## config.mk

```make
export PLATFORM = asap7
export DESIGN_NAME = ir_word_encoder
export DESIGN_NICKNAME = d
export VERILOG_FILES = /design/src/rtl/ir_word_encoder.sv
export SDC_FILE = /design/constraint.sdc
export NUM_CORES = 1
export LEC_CHECK = 0
export ABC_AREA = 1
export BUFFER_PORTS_ARGS = -buffer_cell BUFx3_ASAP7_75t_R
export CAP_MARGIN = 20
export CORE_MARGIN = 2
export CORE_UTILIZATION = 55
export CORNER = WC
export CTS_CLUSTER_DIAMETER = 50
export DETAILED_ROUTE_END_ITERATION = 7
export PLACE_DENSITY = 0.86
export SYNTH_ARGS = -nofsm -noshare
export SYNTH_HDL_FRONTEND = slang
export SYNTH_SLANG_ARGS = --single-unit
```

## constraint.sdc

```tcl
# times in ps, capacitances in fF
create_clock -name clock -period 960 [get_ports clock]
set_input_delay 192 -clock clock [delete_from_list [all_inputs] [get_ports clock]]
set_output_delay 192 -clock clock [all_outputs]
set_load 1 [all_outputs]
```

## src/rtl/ir_word_encoder.sv

```systemverilog
//==============================================================================
// Module      : ir_word_encoder
// Description : Packs instruction fields (opcode, Ra, Rb, Rc, constant) into a
//               32-bit instruction word. It range-checks the constant and
//               writes each word to instruction memory at an auto-incrementing
//               address through a write/acknowledge handshake.
// Revision    : 1.0 - initial release
//==============================================================================
`default_nettype none

module ir_word_encoder #(
    parameter int AW = 9
) (
    input  logic          clock,
    input  logic          clear,
    input  logic          in_valid,
    output logic          in_ready,
    input  logic [1:0]    fmt,
    input  logic [4:0]    opcode,
    input  logic [3:0]    ra,
    input  logic [3:0]    rb,
    input  logic [3:0]    rc,
    input  logic [31:0]   const_in,
    input  logic          addr_load,
    input  logic [AW-1:0] addr_in,
    output logic          mem_wr,
    input  logic          mem_ack,
    output logic [AW-1:0] mem_addr,
    output logic [31:0]   mem_data,
    output logic          err_range,
    output logic          wrap,
    output logic [15:0]   word_count
);

    typedef enum logic [1:0] {
        S_IDLE  = 2'd0,
        S_CHECK = 2'd1,
        S_WRITE = 2'd2
    } state_t;

    localparam logic [AW-1:0] ADDR_ONE = {{(AW-1){1'b0}}, 1'b1};

    state_t          state_q;
    logic [1:0]      fmt_q;
    logic [4:0]      opcode_q;
    logic [3:0]      ra_q;
    logic [3:0]      rb_q;
    logic [3:0]      rc_q;
    logic [31:0]     const_q;
    logic            mem_wr_q;
    logic [AW-1:0]   mem_addr_q;
    logic [31:0]     mem_data_q;
    logic            err_range_q;
    logic            wrap_q;
    logic [15:0]     word_count_q;

    logic [31:0]     mem_data_d;
    logic            range_bad;

    // The block takes a field set only in IDLE, and an address load pre-empts it.
    assign in_ready = clear & (state_q == S_IDLE) & ~addr_load;

    // Pack the captured fields and flag a constant that does not fit in 19 bits.
    always_comb begin
        mem_data_d = 32'd0;
        range_bad  = 1'b0;
        case (fmt_q)
            2'd0:    mem_data_d = {opcode_q, ra_q, rb_q, rc_q, 15'd0};
            2'd1:    mem_data_d = {opcode_q, ra_q, rb_q, const_q[18:0]};
            2'd2:    mem_data_d = {opcode_q, ra_q, 4'd0, const_q[18:0]};
            default: mem_data_d = {opcode_q, 27'd0};
        endcase
        if ((fmt_q == 2'd1) || (fmt_q == 2'd2)) begin
            range_bad = (const_q[31:18] != {14{const_q[18]}});
        end
    end

    // Capture -> check -> write sequencing, address counter and status flags.
    always_ff @(posedge clock or negedge clear) begin
        if (!clear) begin
            state_q      <= S_IDLE;
            fmt_q        <= 2'd0;
            opcode_q     <= 5'd0;
            ra_q         <= 4'd0;
            rb_q         <= 4'd0;
            rc_q         <= 4'd0;
            const_q      <= 32'd0;
            mem_wr_q     <= 1'b0;
            mem_addr_q   <= '0;
            mem_data_q   <= 32'd0;
            err_range_q  <= 1'b0;
            wrap_q       <= 1'b0;
            word_count_q <= 16'd0;
        end else begin
            case (state_q)
                S_IDLE: begin
                    if (addr_load) begin
                        mem_addr_q <= addr_in;
                    end else if (in_valid) begin
                        fmt_q    <= fmt;
                        opcode_q <= opcode;
                        ra_q     <= ra;
                        rb_q     <= rb;
                        rc_q     <= rc;
                        const_q  <= const_in;
                        state_q  <= S_CHECK;
                    end
                end
                S_CHECK: begin
                    if (range_bad) begin
                        // Rejected words are dropped without touching the address.
                        err_range_q <= 1'b1;
                        state_q     <= S_IDLE;
                    end else begin
                        mem_data_q <= mem_data_d;
                        mem_wr_q   <= 1'b1;
                        state_q    <= S_WRITE;
                    end
                end
                S_WRITE: begin
                    if (mem_ack) begin
                        mem_wr_q   <= 1'b0;
                        mem_addr_q <= mem_addr_q + ADDR_ONE;
                        if (&mem_addr_q) begin
                            wrap_q <= 1'b1;
                        end
                        if (word_count_q != 16'hFFFF) begin
                            word_count_q <= word_count_q + 16'd1;
                        end
                        state_q <= S_IDLE;
                    end
                end
                default: begin
                    state_q <= S_IDLE;
                end
            endcase
        end
    end

    assign mem_wr     = mem_wr_q;
    assign mem_addr   = mem_addr_q;
    assign mem_data   = mem_data_q;
    assign err_range  = err_range_q;
    assign wrap       = wrap_q;
    assign word_count = word_count_q;

endmodule

`default_nettype wire

```

==> out/qor.csv, run 1 <==
metric,value,unit
route.detailed.vias_per_inst,6.17,
ys_seq_elements,113,
drt_drc_violations_left,0,
area.growth.synth_to_final,26.5,%
die_y,16.4,µm
relSlewSlack,9.57,%
worst-endpoint-arrival,700,ps
layout-drive-gt1-share,22.2,%
max_vdd_drop,1.44,mV
synth.yosys.seq_area_share,50.5,%
via_count_of_the_first_global_routing_pass,5589,
grt.busiest_layer,M3,
use_m2,15.5,%
grt_max_degree,104,
drt-pass1-iter-count,4,
design.portCount,126,
p_leak,1030,nW
final_critical_path_setup_slack,344,ps
via_total_after_detailed_routing,5797,
report.final.hold_viol_count,0,
final-max-slew-violation-count,0,
m3_usage,16.0,%
ys_warn_count,1,
gr-usage-m4,3.39,%
detail_route.wirelength,1720,µm
area_enclosed_by_the_die_boundary,270,µm²
worst_skew_pair.late_latency,122,ps
crit_fanout,33,
min_delay_worst_endpoint,word_count[15],
maxCapViolCount,0,
timing.critical_path.cells,"INVx3, OR2x2, NAND2x2, INVx2, AOI21x1, BUFx2, OAI21x1, NAND2x1",
effective_utilization_at_floorplan,56.7,%
chipWidth,16.4,µm
routed_wire_length_per_instance,1.83,µm
critPathRequiredTime,1044,ps
crit_path_start_kind,flip-flop,
wl_m2,544,µm
r2r-start,fmt_q[1],
post_synth.cell_area_avg,0.141,µm²
ctsHoldBuffers,0,
n_antenna_cell,0,
grt_first_pass_wirelength,2740,µm
cts.root.buffer_cell,BUFx4,
critical_path.reg2reg.endpoint,mem_data[24],
postRouteAntennaNets,0,
routed_length_on_m3,849,µm
cts-buffers-inserted,17,
m4_length,185,µm
final_nets,903,
gr-total-overflow,0,
cts-resized-gates,0,
synth.distinct_cells,28,
hold_path_depth,1,
run_status,completed,
worst_path_class_setup,flip-flop to flip-flop,
worst-path-buf-inv,3,
timing.reg2reg.setup_slack,344,ps
clock.fmax,1.62,GHz
crit_family,buffers and inverters,
placed_cells,909,
detailedPlacementHpwl,1310,µm
post-cts-setup-buffers,0,
fp.coreArea,150,µm²
p_per_area,4450,nW/µm²
critPathSlowestCell,BUFx2,
cts-root-to-sink-buffers,2,
min_clock_period_post_route,616,ps
globalplace.congestion,0.550,
cell_count_after_synthesis,602,
place_ws,354,ps
clk_transition_reported_paths,20,ps
num_rows,45,
endpoint_kind,flip-flop,
clock-sinks,113,
rsz_0062_raised_after_global_routing,no,
r2r_cells,8,
syn_area,84.8,µm²
finalSetupViolCount,0,
clock_skew,8.32,ps
drt_first_iter_violations,179,
tritoncts_clock_tree,done,
grt_usage,7.93,%
setup-tns-final,0,ps
cts_htree_levels,4,
worst_hold_path_type,flip-flop to flip-flop,
wp_depth,8,
fin_cells,940,
hold_path_startpoint,word_count[15],
max_stage_delay,142,ps
final.period_utilization,64.2,%
placement.io_buffers,125,
worst_pin_slew,289,ps
power,0.477,mW
==> where the power goes <==
part	internal [mW]	leakage (nW)	total, mW	switching (mW)
Combinational	0.0792	663	0.172	0.0921
Clock	0.0898	110	0.132	0.0421
Sequential	0.146	258	0.173	0.0266
==> sequential cells by signal, summed over array words and instances, names as in the netlist, 4 cells and up <==
register / cells
const_q: 32
mem_data: 32
mem_addr: 9
rc_q: 4
word_count: 16
rb_q: 4
opcode_q: 5
ra_q: 4
==> worst reg2reg max path, stage by stage (launching register included) <==
cell and delay [ps]:
DFFASRHQNx1 124, INVx3 39, OR2x2 49, NAND2x2 23
INVx2 58, AOI21x1 54, BUFx2 142, OAI21x1 61
NAND2x1 30
==> worst max-delay path by stage <==
stage	slack, ps	from	to
global route	324	fmt_q[1]	mem_data[25]
detailed placement	354	fmt_q[1]	mem_data[9]
finish	344	fmt_q[1]	mem_data[24]
global placement	368	fmt_q[1]	mem_data[27]
floorplan	487	mem_ack	mem_addr[1]
CTS	350	fmt_q[1]	mem_data[19]
==> cells in the final DEF, fill, tap and decap left out, drive strengths merged, types with 6 or more instances in the layout <==
master and count:
DFFASRHQN 113, OAI21 45, AO22 6, XOR2 7
AOI22 6, NAND2 94, AO21 63, TIEHI 113
AOI21 11, NOR2 99, INV 96, AND3 11
OA21 6, BUF 160, AND2 7
==> per-stage QoR <==
stage | cell area, µm² | utilization [%] | hold slack, ps
global route | 107 | 71.7 | 84.6
detailed placement | 102 | 68.1 | 82.2
CTS | 107 | 71.7 | 82.2
finish | 107 | 71.7 | 81.8
global placement | 102 | 68.1 | 81.5
floorplan | 89.7 | - | 78.3
==> cells in the mapped netlist <==
master       number  area, µm²
BUFx3             5      0.437
AND2x2            7      0.612
DFFASRHQNx1     113       42.8
INVx3             1     0.0729
BUFx2            19       1.39
TIEHIx1           1     0.0437
NAND2x1          93       8.14
XNOR2x2           1      0.160
XOR2x2            7       1.12
AO22x1            6      0.787
AOI21x1          11       1.28
INVx1            93       4.07
NAND2x2           1      0.146
NOR2x1           98       8.57
AOI22x1           6      0.875
OR2x2             2      0.175
INVx2             1     0.0583
OR4x1             1      0.102
BUFx6f            1      0.146
NAND3x1           4      0.642
NOR2x2            1      0.146
AND3x1           11      0.962
AO21x1           63       5.51
OA21x2            6      0.612
OAI21x1          45       5.25
AOI211x1          1      0.175
OR3x1             2      0.175
NOR3x1            2      0.321
==> per-layer routing <==
layer / up-vias / share of wire (%)
M5: 0 / 8.0
M3: 352 / 49
M2: 3110 / 32
M6: 0 / 0
M4: 109 / 11
M7: - / 0
M1: 2226 / -
==> cell type report <==
cell class	count	area [µm²]
tie cells	113	4.94
multi-input cells	368	35.8
flip-flops and latches	113	42.8
well taps	90	2.62
repair buffers	130	11.4
clock inverters	1	0.0729
inverters	95	4.21
fillers	763	42.3
clock buffers	30	5.45
==> cells by family (layout without fill, tap and decap cells) <==
group | count (synthesis) | count (layout) | synth area share [%]
AO/OA/AOI/OAI | 138 | 138 | 17.1
buffers and inverters | 120 | 256 | 7.27
AND/OR/NAND/NOR | 222 | 222 | 23.6
other | 1 | 113 | 0.0516
flip-flops | 113 | 113 | 50.5
XOR/XNOR | 8 | 8 | 1.51
Note: power is estimated with default switching activity, not from simulation.
==> inputs of run 2 (changes only) <==
- clock period: 960 -> 614 ps (I/O delays scaled with it)
==> run 2 against run 1 <==
Clock power grew 52%. Count of clock-buffer cells in the layout is 4 lower. Total power rose by 55%. Via count is 0.21% lower. Routed wire length stayed put. Critical path depth did not move.
==> out/qor.csv, run 2 (same netlist as run 1, synthesis figures left out) <==
metric,value,unit,change
ctsHoldBuffers,0,,unchanged
endpoint_kind,flip-flop,,
worst_hold_path_type,input pin to asynchronous set/reset pin,,
clock.fmax,1.82,GHz,+12%
final_layout_worst_hold_slack,12.3,ps,-69.5 ps
worst_pin_slew,269,ps,-20.3 ps
routed_length_on_m3,851,µm,+0.24%
layout-drive-gt1-share,22.9,%,+0.64 points
final_common_cell,BUFx3,,
fin_cells,947,,+0.74%
place_ws,73.1,ps,-281 ps
clock-sinks,113,,unchanged
final_core_util,72.0,%,+0.25 points
area_enclosed_by_the_die_boundary,270,µm²,unchanged
relSlewSlack,15.9,%,+6.3 points
final_critical_path_setup_slack,64.6,ps,-279 ps
run_status,completed,,
placement.io_buffers,125,,unchanged
max_vdd_drop,1.95,mV,+35%
final-max-slew-violation-count,0,,unchanged
worst-path-buf-inv,3,,unchanged
wl_m2,575,µm,+5.7%
tritoncts_clock_tree,done,,
cts-root-to-sink-buffers,2,,unchanged
globalplace.congestion,0.565,,+2.7%
p_per_area,6870,nW/µm²,+55%
worst-endpoint-arrival,635,ps,-65 ps
min_clock_period_post_route,549,ps,-66.9 ps
drt-pass1-iter-count,4,,unchanged
worst_path_class_setup,flip-flop to flip-flop,,
power,0.740,mW,+55%
mostFrequentLayoutCells,"127 x BUFx3, 113 x DFFASRHQNx1, 113 x TIEHIx1",,
route.detailed.vias_per_inst,6.11,,-0.94%
detailedPlacementHpwl,1320,µm,+1.0%
report.final.hold_viol_count,0,,unchanged
via_total_after_detailed_routing,5785,,-0.21%
p_leak,1040,nW,+0.97%
m4_length,159,µm,-14%
crit_family,buffers and inverters,,
chipWidth,16.4,µm,unchanged
die_y,16.4,µm,unchanged
clk_transition_reported_paths,21,ps,about the same
post-cts-setup-buffers,0,,unchanged
layout.cell_area.non_filler,108,µm²,+0.35%
gr-total-overflow,0,,unchanged
crit_path_start_kind,flip-flop,,
grt_first_pass_wirelength,2740,µm,+0.18%
final_nets,909,,+0.66%
max_stage_delay,138,ps,-4 ps
clock_skew,7.92,ps,-0.404 ps
top_layer_used,M5,,
num_rows,45,,unchanged
n_antenna_cell,0,,unchanged
maxCapViolCount,0,,unchanged
placed_cells,915,,+0.66%
area.growth.synth_to_final,27.0,%,
routed_wire_length_per_instance,1.81,µm,-0.74%
cts.root.buffer_cell,BUFx4,,
rsz_0062_raised_after_global_routing,no,,
dpl-instance-area,102,µm²,+0.54%
via_count_of_the_first_global_routing_pass,5567,,-0.39%
timing.critical_path.cells,"INVx3, OR2x2, NAND2x2, INVx2, AOI21x1, BUFx2, OAI21x1, NAND2x1",,
critPathSlowestCell,BUFx2,,
detail_route.wirelength,1720,µm,unchanged
worst_skew_pair.late_latency,122,ps,about the same
drt_drc_violations_left,0,,unchanged
cts-resized-gates,0,,unchanged
cts_htree_levels,4,,unchanged
postRouteAntennaNets,0,,unchanged
finalSetupViolCount,0,,unchanged
grt_max_degree,78,,-25%
effective_utilization_at_floorplan,56.7,%,unchanged
cts-buffers-inserted,17,,unchanged
crit_fanout,33,,unchanged
critPathRequiredTime,700,ps,-344 ps
final.period_utilization,89.5,%,+25 points
design.portCount,126,,unchanged
grt_usage,7.93,%,about the same
fp.coreArea,150,µm²,unchanged
drt_first_iter_violations,142,,-21%
setup-tns-final,0,ps,unchanged
[run 2: cell count changes in the layout (fill, tap and decap cells not counted)]
cell,before,now
BUFx8,6,2
INVx3,2,6
BUFx3,125,127
BUFx5,1,3
BUFx10,20,21
BUFx2,6,7
INVx5,0,1
[run 2: worst register-to-register path: stages (launching register included)]
cell	delay, ps
DFFASRHQNx1	127
INVx3	40
OR2x2	48
NAND2x2	24
INVx2	17
AOI21x1	31
BUFx2	138
OAI21x1	58
NAND2x1	31
[run 2: cell type report]
type	count	area [µm²]
clock buffers	26	4.88
repair buffers	136	12.0
multi-input cells	368	35.8
inverters	95	4.21
fillers	768	41.9
tie cells	113	4.94
flip-flops and latches	113	42.8
well taps	90	2.62
clock inverters	6	0.467
[run 2: routing by layer]
layer  global-route usage, %  up-vias
M1                         -     2239
M2                      16.1     3112
M7                         0        -
M4                      3.58       99
M3                      15.7      335
M5                      3.74        0
M6                         0        0
[run 2: power breakdown]
group	switching (mW)	leakage (nW)	internal [mW]
combinational	0.144	677	0.125
sequential	0.0416	258	0.229
clock	0.0694	106	0.130
[run 2: worst paths after layout]
path                                     start              to  slack [ps]  cells after the start
worst max-delay path                  fmt_q[1]    mem_data[10]          65                      8
worst min-delay path                     clear     mem_addr[2]          12                      1
worst max register to register        fmt_q[1]    mem_data[10]          65                      8
worst min register to register  word_count[15]  word_count[15]          81                      1
max in group asynchronous                clear      const_q[1]         396                      2
min in group clock                const_in[22]     const_q[22]          28                      2
